## config.mk

```make
export PLATFORM = ihp-sg13g2
export DESIGN_NAME = shifter_pipe_flat
export DESIGN_NICKNAME = d
export VERILOG_FILES = /design/src/rtl/shifter_pipe_pkg.sv /design/src/rtl/shifter_pipe_if.sv /design/src/rtl/shifter_pipe_stage.sv /design/src/rtl/shifter_pipe.sv /design/src/flat_wrapper.sv
export SDC_FILE = /design/constraint.sdc
export NUM_CORES = 1
export LEC_CHECK = 0
export ABC_CLOCK_PERIOD_IN_PS = 2200
export BUFFER_PORTS_ARGS = -buffer_cell sg13g2_buf_2
export CORE_MARGIN = 18
export CORE_UTILIZATION = 60
export CTS_CLUSTER_SIZE = 7
export DETAILED_ROUTE_END_ITERATION = 6
export PLACE_DENSITY = 0.83
export SLEW_MARGIN = 20
export SYNTH_ARGS = -nofsm -noshare
export SYNTH_HDL_FRONTEND = slang
export SYNTH_SLANG_ARGS = --single-unit
export TNS_END_PERCENT = 20
```

## constraint.sdc

```tcl
create_clock -name clk -period 2.2 [get_ports clk]
set_clock_uncertainty 0.1 [all_clocks]
set_input_delay 0.44 -clock clk [delete_from_list [all_inputs] [get_ports clk]]
set_output_delay 0.44 -clock clk [all_outputs]
set_load 0.005 [all_outputs]
```

## src/rtl/shifter_pipe_pkg.sv

```systemverilog
// Shared definitions for the pipelined barrel shifter: mode encodings,
// the per-stage bundle layout and the stage distance helper.
package shifter_pkg;

  localparam logic [1:0] MODE_SLL = 2'b00;
  localparam logic [1:0] MODE_SRA = 2'b01;
  localparam logic [1:0] MODE_SRL = 2'b10;
  localparam logic [1:0] MODE_ROR = 2'b11;

  localparam int DEF_WIDTH = 16;
  localparam int DEF_SHW   = $clog2(DEF_WIDTH);
  localparam int DEF_TAG_W = 4;

  // Bundle carried from one stage register to the next, default geometry.
  // Stages declare the same layout sized by their own parameters.
  typedef struct packed {
    logic                 valid;
    logic [DEF_WIDTH-1:0] data;
    logic [DEF_SHW-1:0]   amt;
    logic [1:0]           mode;
    logic                 sign;
    logic [DEF_TAG_W-1:0] tag;
  } stage_bundle_t;

  // Shift distance handled by stage k.
  function automatic int stage_dist(input int k);
    return 1 << k;
  endfunction

endpackage

```

## src/rtl/shifter_pipe_if.sv

```systemverilog
// Operation/result bus of the shifter: input handshake with operand,
// amount, mode and tag; output handshake with result, tag and zero flag.
interface shifter_pipe_if #(
  parameter int WIDTH = 16,
  parameter int SHW   = $clog2(WIDTH),
  parameter int TAG_W = 4
);
  logic             in_valid;
  logic             in_ready;
  logic [WIDTH-1:0] in_data;
  logic [SHW-1:0]   in_amt;
  logic [1:0]       in_mode;
  logic [TAG_W-1:0] in_tag;
  logic             out_valid;
  logic             out_ready;
  logic [WIDTH-1:0] out_data;
  logic [TAG_W-1:0] out_tag;
  logic             out_zero;

  modport master (
    output in_valid, in_data, in_amt, in_mode, in_tag, out_ready,
    input  in_ready, out_valid, out_data, out_tag, out_zero
  );

  modport slave (
    input  in_valid, in_data, in_amt, in_mode, in_tag, out_ready,
    output in_ready, out_valid, out_data, out_tag, out_zero
  );
endinterface

```

## src/rtl/shifter_pipe_stage.sv

```systemverilog
// One shifter level: conditionally shifts by DIST (selected by amt bit
// log2(DIST)) in one of four modes, then registers the whole bundle when
// the pipeline advances.
module shifter_stage
  import shifter_pkg::*;
#(
  parameter int WIDTH = 16,
  parameter int SHW   = 4,
  parameter int TAG_W = 4,
  parameter int DIST  = 1
) (
  input  logic             clk,
  input  logic             rst_n,
  input  logic             adv,
  input  logic             valid_i,
  input  logic [WIDTH-1:0] data_i,
  input  logic [SHW-1:0]   amt_i,
  input  logic [1:0]       mode_i,
  input  logic             sign_i,
  input  logic [TAG_W-1:0] tag_i,
  output logic             valid_o,
  output logic [WIDTH-1:0] data_o,
  output logic [SHW-1:0]   amt_o,
  output logic [1:0]       mode_o,
  output logic             sign_o,
  output logic [TAG_W-1:0] tag_o
);

  localparam int K = $clog2(DIST);

  typedef struct packed {
    logic             valid;
    logic [WIDTH-1:0] data;
    logic [SHW-1:0]   amt;
    logic [1:0]       mode;
    logic             sign;
    logic [TAG_W-1:0] tag;
  } bundle_t;

  bundle_t          bundle_d;
  bundle_t          bundle_q;
  logic [WIDTH-1:0] shifted;

  // Shift by DIST in the selected mode; SRA fills with the original sign.
  always_comb begin
    shifted = data_i;
    if (amt_i[K]) begin
      case (mode_i)
        MODE_SLL: shifted = {data_i[WIDTH-DIST-1:0], {DIST{1'b0}}};
        MODE_SRA: shifted = {{DIST{sign_i}}, data_i[WIDTH-1:DIST]};
        MODE_SRL: shifted = {{DIST{1'b0}}, data_i[WIDTH-1:DIST]};
        MODE_ROR: shifted = {data_i[DIST-1:0], data_i[WIDTH-1:DIST]};
      endcase
    end
  end

  // Load the bundle from the predecessor on advance, otherwise hold.
  always_comb begin
    bundle_d = bundle_q;
    if (adv) begin
      bundle_d.valid = valid_i;
      bundle_d.data  = shifted;
      bundle_d.amt   = amt_i;
      bundle_d.mode  = mode_i;
      bundle_d.sign  = sign_i;
      bundle_d.tag   = tag_i;
    end
  end

  // Stage register; reset discards whatever is in flight.
  always_ff @(posedge clk or negedge rst_n) begin
    if (!rst_n) bundle_q <= '0;
    else        bundle_q <= bundle_d;
  end

  assign valid_o = bundle_q.valid;
  assign data_o  = bundle_q.data;
  assign amt_o   = bundle_q.amt;
  assign mode_o  = bundle_q.mode;
  assign sign_o  = bundle_q.sign;
  assign tag_o   = bundle_q.tag;

endmodule

```

## src/rtl/shifter_pipe.sv

```systemverilog
// Pipelined barrel shifter (SLL/SRA/SRL/ROR) with one register stage per
// shift level and valid/ready flow control. The whole pipe advances as a
// unit whenever the output slot is empty or being taken.
module shifter_pipe
  import shifter_pkg::*;
#(
  parameter int WIDTH = 16,
  parameter int SHW   = $clog2(WIDTH),
  parameter int TAG_W = 4
) (
  input  logic           clk,
  input  logic           rst_n,
  shifter_pipe_if.slave  bus
);

  logic                        adv;
  logic [SHW:0]                valid_c;
  logic [SHW:0][WIDTH-1:0]     data_c;
  logic [SHW:0][SHW-1:0]       amt_c;
  logic [SHW:0][1:0]           mode_c;
  logic [SHW:0]                sign_c;
  logic [SHW:0][TAG_W-1:0]     tag_c;
  logic                        unused_tail;

  assign valid_c[0] = bus.in_valid;
  assign data_c[0]  = bus.in_data;
  assign amt_c[0]   = bus.in_amt;
  assign mode_c[0]  = bus.in_mode;
  assign sign_c[0]  = bus.in_data[WIDTH-1];
  assign tag_c[0]   = bus.in_tag;

  genvar gi;
  generate
    for (gi = 0; gi < SHW; gi++) begin : g_stage
      shifter_stage #(
        .WIDTH (WIDTH),
        .SHW   (SHW),
        .TAG_W (TAG_W),
        .DIST  (stage_dist(gi))
      ) u_stage (
        .clk     (clk),
        .rst_n   (rst_n),
        .adv     (adv),
        .valid_i (valid_c[gi]),
        .data_i  (data_c[gi]),
        .amt_i   (amt_c[gi]),
        .mode_i  (mode_c[gi]),
        .sign_i  (sign_c[gi]),
        .tag_i   (tag_c[gi]),
        .valid_o (valid_c[gi+1]),
        .data_o  (data_c[gi+1]),
        .amt_o   (amt_c[gi+1]),
        .mode_o  (mode_c[gi+1]),
        .sign_o  (sign_c[gi+1]),
        .tag_o   (tag_c[gi+1])
      );
    end
  endgenerate

  // Advance whenever the output slot is empty or is being consumed.
  assign adv          = ~valid_c[SHW] | bus.out_ready;
  assign bus.in_ready = adv;

  assign bus.out_valid = valid_c[SHW];
  assign bus.out_data  = data_c[SHW];
  assign bus.out_tag   = tag_c[SHW];
  assign bus.out_zero  = (data_c[SHW] == '0);

  // Amount, mode and sign are no longer needed after the last level.
  assign unused_tail = ^{amt_c[SHW], mode_c[SHW], sign_c[SHW]};

endmodule

```

## src/flat_wrapper.sv

```systemverilog
// flat-port wrapper written by rule: the top's interface ports become plain ports
module shifter_pipe_flat import shifter_pkg::*;
#(
  parameter int WIDTH = 16,
  parameter int SHW   = $clog2(WIDTH),
  parameter int TAG_W = 4
)
  (clk, rst_n, bus_in_valid, bus_in_data, bus_in_amt, bus_in_mode, bus_in_tag, bus_out_ready, bus_in_ready, bus_out_valid, bus_out_data, bus_out_tag, bus_out_zero);
  shifter_pipe_if #(.WIDTH(WIDTH), .SHW(SHW), .TAG_W(TAG_W)) bus_i ();
  input  logic clk;
  input  logic rst_n;
  input wire logic [$bits(bus_i.in_valid)-1:0] bus_in_valid;
  input wire logic [$bits(bus_i.in_data)-1:0] bus_in_data;
  input wire logic [$bits(bus_i.in_amt)-1:0] bus_in_amt;
  input wire logic [$bits(bus_i.in_mode)-1:0] bus_in_mode;
  input wire logic [$bits(bus_i.in_tag)-1:0] bus_in_tag;
  input wire logic [$bits(bus_i.out_ready)-1:0] bus_out_ready;
  output wire logic [$bits(bus_i.in_ready)-1:0] bus_in_ready;
  output wire logic [$bits(bus_i.out_valid)-1:0] bus_out_valid;
  output wire logic [$bits(bus_i.out_data)-1:0] bus_out_data;
  output wire logic [$bits(bus_i.out_tag)-1:0] bus_out_tag;
  output wire logic [$bits(bus_i.out_zero)-1:0] bus_out_zero;
  assign bus_i.in_valid = bus_in_valid;
  assign bus_i.in_data = bus_in_data;
  assign bus_i.in_amt = bus_in_amt;
  assign bus_i.in_mode = bus_in_mode;
  assign bus_i.in_tag = bus_in_tag;
  assign bus_i.out_ready = bus_out_ready;
  assign bus_in_ready = bus_i.in_ready;
  assign bus_out_valid = bus_i.out_valid;
  assign bus_out_data = bus_i.out_data;
  assign bus_out_tag = bus_i.out_tag;
  assign bus_out_zero = bus_i.out_zero;
  shifter_pipe #(.WIDTH(WIDTH), .SHW(SHW), .TAG_W(TAG_W)) u_core (.clk(clk), .rst_n(rst_n), .bus(bus_i));
endmodule
```

==> impl_metrics.csv, run 1 <==
group,metric,value,unit
outcome,status,"complete, but fails checks",
outcome,violations,"fanout limit",
synthesis,netlist_area,9690,um2
clock_network,cts_resized,0,
worst_hold_path,hp-start,"bus_in_amt[1]",
synthesis,synth.most_common_cell,"mux2_1",
placed_design,gp_congestion,0.504,
worst_hold_path,worstHoldPathCells,3,
global_routing,grt_max_degree,17,
power,power_frac_seq,57.1,%
clock_network,cts_tree,"built",
placed_design,hpwl,11900,um
clock_network,cts_setup_buffers,0,
route,drt-vias-per-instance,6.46,
die,num_rows,33,
timing,setup_viol,0,
placed_design,place_area,9930,um2
worst_hold_path,hold_path_end,"u_core.g_stage[0].u_stage.amt_o[1]$_DFFE_PN0P_",
route,wl_per_cell,25.3,um
timing,fin_crit_sh,72.9,%
timing,fin_setup_tns,0,ns
synthesis,ys_seq_area_share,50.1,%
die,die_area,26600,um2
clock_network,htreeDepth,4,
synthesis,syn_inst,509,
placed_design,post-place-cells,564,
route,ant_nets,0,
clock_network,cts.sinks,99,
run,drv_cap,0,
clock_network,clockBufferDepth,2,
global_routing,grtUsageTotal,7.90,%
die,n_tap_cell,0,
synthesis,synthDistinctLibCells,28,
synthesis,syn-num-nets,539,
global_routing,grt_first_pass_wirelength,24400,um
clock_network,cts-buffers-inserted,17,
synthesis,yosysWarnings,1,
worst_setup_path,r2r_cells,6,
clock_network,cts-root-buf,"buf_4",
timing,period_needed,1.60,ns
synthesis,synth_ff_type,"dfrbpq_1",
synthesis,synth_commonest_cells,"102 x mux2_1, 99 x dfrbpq_1, 66 x o21ai_1, 34 x nand2b_1, 33 x inv_1",
worst_setup_path,crit_type,"reg -> out",
worst_setup_path,cp_slowest_stage_delay,0.25,ns
die,dieWidth,163,um
final_layout,stdcell_count,594,
power,switchingPower,1.68,mW
timing,slew_headroom,81.6,%
route,drt_iter0_markers,293,
clock_network,clk_latency,0.34,ns
route,dr.pass1.iters,4,
final_layout,drive_gt1_share,12.6,%
timing,whs,0.169,ns
power,p_int,5.10,mW
final_layout,area_delta_synth_final,7.34,%
timing,rsz0062_at_grt,"no",
final_layout,final_nets,613,
power,peakVddDrop,10800,uV
synthesis,synth_area_leaders,"dfrbpq_1 50%, mux2_1 19%, o21ai_1 6.2%",
timing,tightest_slew,0.461,ns
worst_setup_path,timing.rr.end,"u_core.g_stage[2].u_stage.data_o[9]$_DFFE_PN0P_",
route,via_count,3838,
synthesis,avgSynthCellArea,19.0,um2
power,power,6.78,mW
clock_network,clkTransAtPathRegs,0.04,ns
placed_design,io_buffers,52,
worst_setup_path,reg2reg_slack,0.80,ns
global_routing,grt_antenna_before_repair,0,
power,clkPwrFrac,14.9,%
worst_setup_path,crit_required,1.66,ns
synthesis,synth_top_area_share,50.1,%
power,powerDensity,652,nW/um2
worst_setup_path,critPathSlowestCell,"nor2b_2",
route,drc_errors,0,
global_routing,grt-ovfl-total,0,
final_layout,n_antenna_cell,0,
timing,hold_violations,0,
die,die_h,163,um
final_layout,fin_area,10400,um2
worst_setup_path,critPathArrivalTime,1.06,ns
global_routing,grt_pass1_vias,3915,
timing,fanout_violations,1,
synthesis,synth-seq-cells,99,
clock_network,holdBufCountCts,0,
worst_setup_path,r2r_start,"u_core.g_stage[3].u_stage.valid_o$_DFFE_PN0P_",
worst_setup_path,endpoint_kind,"output port",
timing,final-max-slew-violation-count,0,
die,core,15800,um2
die,start_util,61.3,%
power,switching_share,24.8,%
worst_hold_path,min_path_type,"in -> reg",
power,combinationalPowerShare,28.0,%
worst_setup_path,cp_max_fo,8,
die,boundaryPins,53,
power,cellLeakagePower,406,nW
worst_setup_path,path_cells,"nor2b_2, inv_4, buf_4, buf_2",
worst_setup_path,start_kind,"register",
synthesis,yosys.area.top_type,"dfrbpq_1",
timing,max_freq,0.623,GHz
route,wirelength,15100,um
==> sequential cells by signal, summed over array words and instances (netlist names) <==
name                            count
u_core.g_stage.u_stage.mode_o       6
u_core.g_stage.u_stage.data_o      64
u_core.g_stage.u_stage.tag_o       16
u_core.g_stage.u_stage.sign_o       3
u_core.g_stage.u_stage.valid_o      4
u_core.g_stage.u_stage.amt_o        6
==> kinds of logic (layout without fill, tap and decap cells) <==
group,count (synthesis),count (layout),synth area share [%]
AOI/OAI and AO/OA,104,104,11.0
xor gates and xnor gates,1,1,0.150
buffers and inverters,88,173,8.62
DFF,99,99,50.1
muxes,102,102,19.1
and+or+nand+nor,115,115,11.0
==> cells in the final DEF, fill, tap and decap left out, types with 13 or more instances in the layout <==
cell type / count
mux2_1: 102
dfrbpq_1: 99
o21ai_1: 66
buf_1: 56
buf_2: 52
inv_1: 46
nand2b_1: 34
nand2_1: 29
a22oi_1: 16
buf_8: 16
or3_1: 15
a21o_1: 14
nor2b_1: 13
==> how the worst max path moves through the flow <==
stage / endpoint / from / cells past startpoint
floorplan: bus_in_ready / bus_out_ready / 4
global placement: u_core.g_stage[2].u_stage.data_o[4]$_DFFE_PN0P_ / bus_out_ready / 7
detailed placement: u_core.g_stage[2].u_stage.data_o[9]$_DFFE_PN0P_ / bus_out_ready / 7
CTS: bus_in_ready / u_core.g_stage[3].u_stage.valid_o$_DFFE_PN0P_ / 4
global route: bus_in_ready / u_core.g_stage[3].u_stage.valid_o$_DFFE_PN0P_ / 4
finish: bus_in_ready / u_core.g_stage[3].u_stage.valid_o$_DFFE_PN0P_ / 4
==> power by group through the flow <==
stage | logic (mW) | registers (mW) | clock network, mW
after floorplan | 1.66 | 3.72 | 0
after global routing | 2.10 | 3.96 | 1.09
after CTS | 1.90 | 3.88 | 1.02
after global placement | 1.83 | 3.88 | 0
final | 1.90 | 3.87 | 1.01
after detailed placement | 1.89 | 3.90 | 0
==> metal layers <==
layer / GRT usage, % / routed length (um)
Metal5: 0 / 0
Metal3: 11.8 / 6440
Metal4: 0 / 505
Metal2: 20.8 / 8110
==> area by class of cell <==
cell class,instances,area [um2]
clock buffers,17,392
clock inverters,13,70.8
fillers,746,5410
inverters,34,191
multi-input cells,322,4000
flip-flops and latches,99,4850
repair buffers,109,893
==> worst max-delay path: cells and delay by family (launching register included) <==
family | cells | cell delay (ns)
flops | 1 | 0.21
buf+inv | 3 | 0.26
simple gates | 1 | 0.25
==> through the flow <==
| step | util, % | worst slack [ns] |
|---|---|---|
| after CTS | 65.8 | 0.567 |
| after global routing | 65.8 | 0.487 |
| after global placement | 62.8 | 0.627 |
| after detailed placement | 62.8 | 0.566 |
| after floorplan | - | 0.894 |
| final | 65.8 | 0.596 |
(Power assumes the default switching activity.)
==> run 2, diff against run 1 <==
ABC_CLOCK_PERIOD_IN_PS = 1600   (was 2200)
CORE_UTILIZATION = 59   (was 60)
PLACE_DENSITY = 0.82   (was 0.83)
clock period = 1.6 ns   (was 2.2 ns; I/O delays follow)
==> run 2 against run 1 <==
Net effect:
- the flow still finishes with violations (fanout limit)
- global-route usage is essentially flat
- die area rose by 1.3%
- critical path depth is the same
- design area rose by 0.54%
- combinational power grew 38%
- routed wire length barely moved
- first-iteration DRC count down 13%
- via count is 1.5% lower
- final cell count is 0.67% higher
- clock power up 37%
- sequential share of layout area is 0.25 points lower
==> impl_metrics.csv, run 2 (synthesis gave the netlist of run 1 again) <==
group,metric,value,unit
die,num_rows,33,
clock_network,holdBufCountCts,0,
power,powerDensity,892,nW/um2
power,cellLeakagePower,407,nW
global_routing,grt_antenna_before_repair,0,
route,drt_iter0_markers,256,
timing,setup_viol,0,
clock_network,clkTransAtPathRegs,0.04,ns
final_layout,n_antenna_cell,0,
worst_hold_path,min_path_type,"in -> reg",
route,wl_metal3,6290,um
clock_network,cts-buffers-inserted,17,
clock_network,cts.sinks,99,
global_routing,grtUsageTotal,7.93,%
global_routing,grt-ovfl-total,0,
die,n_tap_cell,0,
outcome,violations,"fanout limit",
route,dr.pass1.iters,4,
die,start_util,60.8,%
worst_setup_path,r2r_cells,6,
die,core,15900,um2
worst_setup_path,crit_required,1.18,ns
final_layout,fin_area,10500,um2
route,via_count,3782,
timing,fanout_violations,1,
route,drt-vias-per-instance,6.32,
route,drc_errors,0,
final_layout,largest_reg_flops,64,
timing,max_freq,0.700,GHz
clock_network,cts_setup_buffers,0,
worst_setup_path,critPathArrivalTime,1.01,ns
final_layout,final_common_cell,"mux2_1",
timing,fin_setup_tns,0,ns
die,dieWidth,164,um
route,wl_metal2,7800,um
timing,fin_crit_sh,89.3,%
die,boundaryPins,53,
worst_hold_path,worstHoldPathCells,3,
route,wirelength,15100,um
final_layout,fillers,778,
clock_network,clk_latency,0.34,ns
worst_setup_path,start_kind,"register",
placed_design,io_buffers,52,
timing,rsz0062_at_grt,"no",
timing,period_needed,1.43,ns
timing,hold_violations,0,
worst_setup_path,cp_max_fo,6,
global_routing,grt_first_pass_wirelength,24600,um
power,peakVddDrop,10200,uV
final_layout,area_delta_synth_final,7.92,%
timing,final-max-slew-violation-count,0,
outcome,status,"complete, but fails checks",
timing,whs,0.0507,ns
worst_setup_path,endpoint_kind,"output port",
placed_design,gp_congestion,0.491,
timing,slew_headroom,82.2,%
route,wl_per_cell,25.2,um
worst_setup_path,crit_type,"reg -> out",
final_layout,final_nets,617,
run,drv_cap,0,
die,die_h,164,um
global_routing,grt_pass1_vias,3917,
global_routing,grt_max_degree,17,
placed_design,hpwl,12000,um
route,routed-wl-metal4,927,um
clock_network,htreeDepth,4,
die,die_area,26900,um2
clock_network,cts_tree,"built",
final_layout,final_util,65.6,%
route,ant_nets,0,
placed_design,place_area,9980,um2
timing,tightest_slew,0.445,ns
clock_network,cts-root-buf,"buf_4",
clock_network,clockBufferDepth,2,
clock_network,cts_resized,0,
final_layout,drive_gt1_share,14.2,%
final_layout,final_cell_mix,"102 x mux2_1, 99 x dfrbpq_1, 66 x o21ai_1, 62 x buf_2, 50 x buf_1",
[run 2: path summary, 6_finish.rpt]
check	startpoint	to	slack, ns
hold / removal	bus_in_amt[1]	u_core.g_stage[0].u_stage.amt_o[1]$_DFFE_PN0P_	0.05
setup reg to reg	u_core.g_stage[3].u_stage.valid_o$_DFFE_PN0P_	u_core.g_stage[2].u_stage.data_o[12]$_DFFE_PN0P_	0.30
min in group asynchronous	rst_n	u_core.g_stage[0].u_stage.tag_o[2]$_DFFE_PN0P_	0.13
setup / recovery	u_core.g_stage[3].u_stage.valid_o$_DFFE_PN0P_	bus_in_ready	0.17
hold reg to reg	u_core.g_stage[0].u_stage.amt_o[2]$_DFFE_PN0P_	u_core.g_stage[1].u_stage.amt_o[2]$_DFFE_PN0P_	0.19
max in group asynchronous	rst_n	u_core.g_stage[1].u_stage.amt_o[3]$_DFFE_PN0P_	0.80
[run 2: metrics by stage]
step / setup WS, ns / std cells / power (mW)
2_1_floorplan: 0.534 / 509 / 7.40
3_3_place_gp: 0.252 / 566 / 7.86
3_5_place_dp: 0.202 / 566 / 7.98
4_1_cts: 0.0594 / 596 / 9.37
5_1_grt: 0.0678 / 598 / 9.85
6_report: 0.171 / 598 / 9.33
[run 2: final cells by class]
cell class	count	area, um2	share of cell area, %
sequential	99	4850	46.4
multi-input combinational	322	4000	38.3
timing repair buffer	113	949	9.08
clock buffer	17	392	3.75
inverter	34	191	1.82
clock inverter	13	70.8	0.677
[run 2: per-layer routing]
metal / vias up / part of all wire [%] / GRT usage (%)
Metal5: - / 0.22 / 0
Metal4: 4 / 6.2 / 0
Metal1: 1998 / - / -
Metal2: 1666 / 52 / 21.6
Metal3: 114 / 42 / 11.3
[run 2: where the power goes]
group          switching (mW)  internal, mW  total [mW]
clock network           0.601         0.779        1.38
registers               0.553          4.78        5.33
logic                    1.14          1.48        2.62
total                    2.29          7.03        9.33
[run 2: critical path, cell delays in order, from the launching register on]
cell and delay [ns]:
dfrbpq_1 0.22, nor2b_2 0.18, inv_4 0.06, buf_1 0.12
buf_2 0.10
==> run 3, diff against run 2 <==
--- a/config.mk
+++ b/config.mk
@@ -14,2 +14,3 @@
 export PLACE_DENSITY = 0.82
+export SKIP_LAST_GASP = 1
 export SLEW_MARGIN = 20
--- a/constraint.sdc
+++ b/constraint.sdc
@@ -4,2 +4,2 @@
 set_output_delay 0.32 -clock clk [all_outputs]
-set_load 0.005 [all_outputs]
+set_load 0.05 [all_outputs]
==> run 3 against run 2 <==
Net effect:
- the run still ends with fanout limit unresolved
- sequential power hardly changed
- design area down 0.19%
- combinational power up 16%
- die area did not move
- flip-flop and latch count stayed put
- critical endpoint unchanged
- largest cell class unchanged
==> impl_metrics.csv, run 3 (synthesis gave the netlist of run 1 again) <==
group,metric,value,unit
outcome,status,"complete, but fails checks",
outcome,violations,"fanout limit",
route,drt_iter0_markers,217,
route,via_count,3799,
final_layout,largest_reg_flops,64,
global_routing,grtUsageTotal,7.97,%
clock_network,clk_latency,0.34,ns
placed_design,post-place-ws,0.223,ns
final_layout,final_nets,614,
route,wl_metal2,8100,um
power,powerDensity,935,nW/um2
timing,slew_headroom,82.4,%
final_layout,fillers,755,
route,wl_metal3,6440,um
route,wirelength,15200,um
route,routed-wl-metal4,624,um
die,num_rows,33,
global_routing,grt_pass1_vias,3860,
worst_setup_path,crit_type,"reg -> out",
clock_network,cts_tree,"built",
clock_network,cts-buffers-inserted,17,
route,dr.pass1.iters,4,
route,ant_nets,0,
worst_setup_path,critPathArrivalTime,1.10,ns
timing,setup_ws,0.0761,ns
timing,final-max-slew-violation-count,0,
clock_network,cts-root-buf,"buf_4",
timing,fanout_violations,1,
worst_setup_path,endpoint_kind,"output port",
die,n_tap_cell,0,
global_routing,grt_first_pass_wirelength,24500,um
final_layout,area_delta_synth_final,7.72,%
route,drt-vias-per-instance,6.38,
timing,period_needed,1.52,ns
final_layout,drive_gt1_share,14.5,%
timing,tightest_slew,0.442,ns
placed_design,hpwl,12100,um
die,die_h,164,um
timing,whs,0.0482,ns
placed_design,io_buffers,52,
timing,rsz0062_at_grt,"yes",
route,drc_errors,0,
final_layout,seqCellArea,4850,um2
die,start_util,60.8,%
clock_network,cts.sinks,99,
final_layout,multi_input_area,4010,um2
global_routing,grt-ovfl-total,0,
route,wl_per_cell,25.5,um
timing,setup_viol,0,
die,boundaryPins,53,
placed_design,gp_congestion,0.491,
clock_network,htreeDepth,4,
global_routing,grt.metal2_usage,21.4,%
final_layout,n_antenna_cell,0,
global_routing,metal3_usage,11.6,%
worst_setup_path,start_kind,"register",
global_routing,grt_antenna_before_repair,0,
worst_setup_path,crit_required,1.18,ns
final_layout,final_common_cell,"mux2_1",
die,core,15900,um2
timing,fin_crit_sh,95.2,%
clock_network,clkTransAtPathRegs,0.04,ns
global_routing,gr-usage-metal4,0,%
global_routing,busiest_layer,"Metal2",
die,dieWidth,164,um
power,peakVddDrop,13400,uV
timing,max_freq,0.656,GHz
clock_network,clockBufferDepth,2,
power,cellLeakagePower,415,nW
worst_hold_path,min_path_type,"in -> reg",
die,die_area,26900,um2
global_routing,grt_max_degree,17,
timing,hold_violations,0,
run,drv_cap,0,
final_layout,final_cell_mix,"102 x mux2_1, 99 x dfrbpq_1, 66 x o21ai_1, 62 x buf_2, 47 x buf_1",
worst_setup_path,cp_max_fo,7,
## run 3: cell types whose count changed in the layout (fill, tap and decap cells not counted)
| cell | previous run | this run |
|---|---|---|
| nor4_2 | 0 | 1 |
| buf_1 | 50 | 47 |
| buf_4 | 1 | 2 |
| buf_8 | 17 | 16 |
| nor4_1 | 4 | 3 |
## run 3: stage by stage
stage	power [mW]	setup TNS [ns]	utilization, %	cells	area, um2
floorplan	7.80	0	-	509	9690
global placement	8.25	0	62.5	564	9950
detailed placement	8.39	0	62.5	564	9950
CTS	9.78	0	65.4	594	10400
global route	10.3	-0.00998	65.5	595	10400
finish	9.75	0	65.5	595	10400
## run 3: what timing repair did
item,4_1_cts,5_1_grt
hold buffers,0,0
gates resized for setup,0,2
setup buffers,0,1
endpoints found under the setup margin,0,2
## run 3: cell type report
class                   count  share of cell area, %
flip-flops and latches     99                   46.5
multi-input cells         322                   38.5
repair buffers            110                   8.80
clock buffers              17                   3.76
inverters                  34                   1.83
clock inverters            13                  0.678
## run 3: path summary, 6_finish.rpt
path | cells after the start | endpoint | start | slack [ns]
max | 4 | bus_in_ready | u_core.g_stage[3].u_stage.valid_o$_DFFE_PN0P_ | 0.08
min | 3 | u_core.g_stage[0].u_stage.amt_o[1]$_DFFE_PN0P_ | bus_in_amt[1] | 0.05
max reg2reg | 7 | u_core.g_stage[2].u_stage.data_o[12]$_DFFE_PN0P_ | u_core.g_stage[3].u_stage.valid_o$_DFFE_PN0P_ | 0.24
min reg2reg | 2 | u_core.g_stage[1].u_stage.amt_o[2]$_DFFE_PN0P_ | u_core.g_stage[0].u_stage.amt_o[2]$_DFFE_PN0P_ | 0.19
max in group asynchronous | 3 | u_core.g_stage[3].u_stage.data_o[12]$_DFFE_PN0P_ | rst_n | 0.84
min in group asynchronous | 1 | u_core.g_stage[3].u_stage.valid_o$_DFFE_PN0P_ | rst_n | 0.13
## run 3: critical path, stage by stage, from the launching register on
cell and delay, ns:
dfrbpq_1 0.22, nor2b_2 0.19, inv_4 0.06, buf_1 0.15, buf_4 0.15
## run 3: layer usage
| layer | vias up | share of wire (%) |
|---|---|---|
| Metal5 | - | 0.12 |
| Metal4 | 3 | 4.1 |
| Metal1 | 1992 | - |
| Metal2 | 1719 | 53 |
| Metal3 | 85 | 42 |
## run 3: power by group
group          switching [mW]  internal (mW)
clock                   0.600          0.779
sequential              0.565           4.78
combinational            1.55           1.48
total                    2.72           7.03
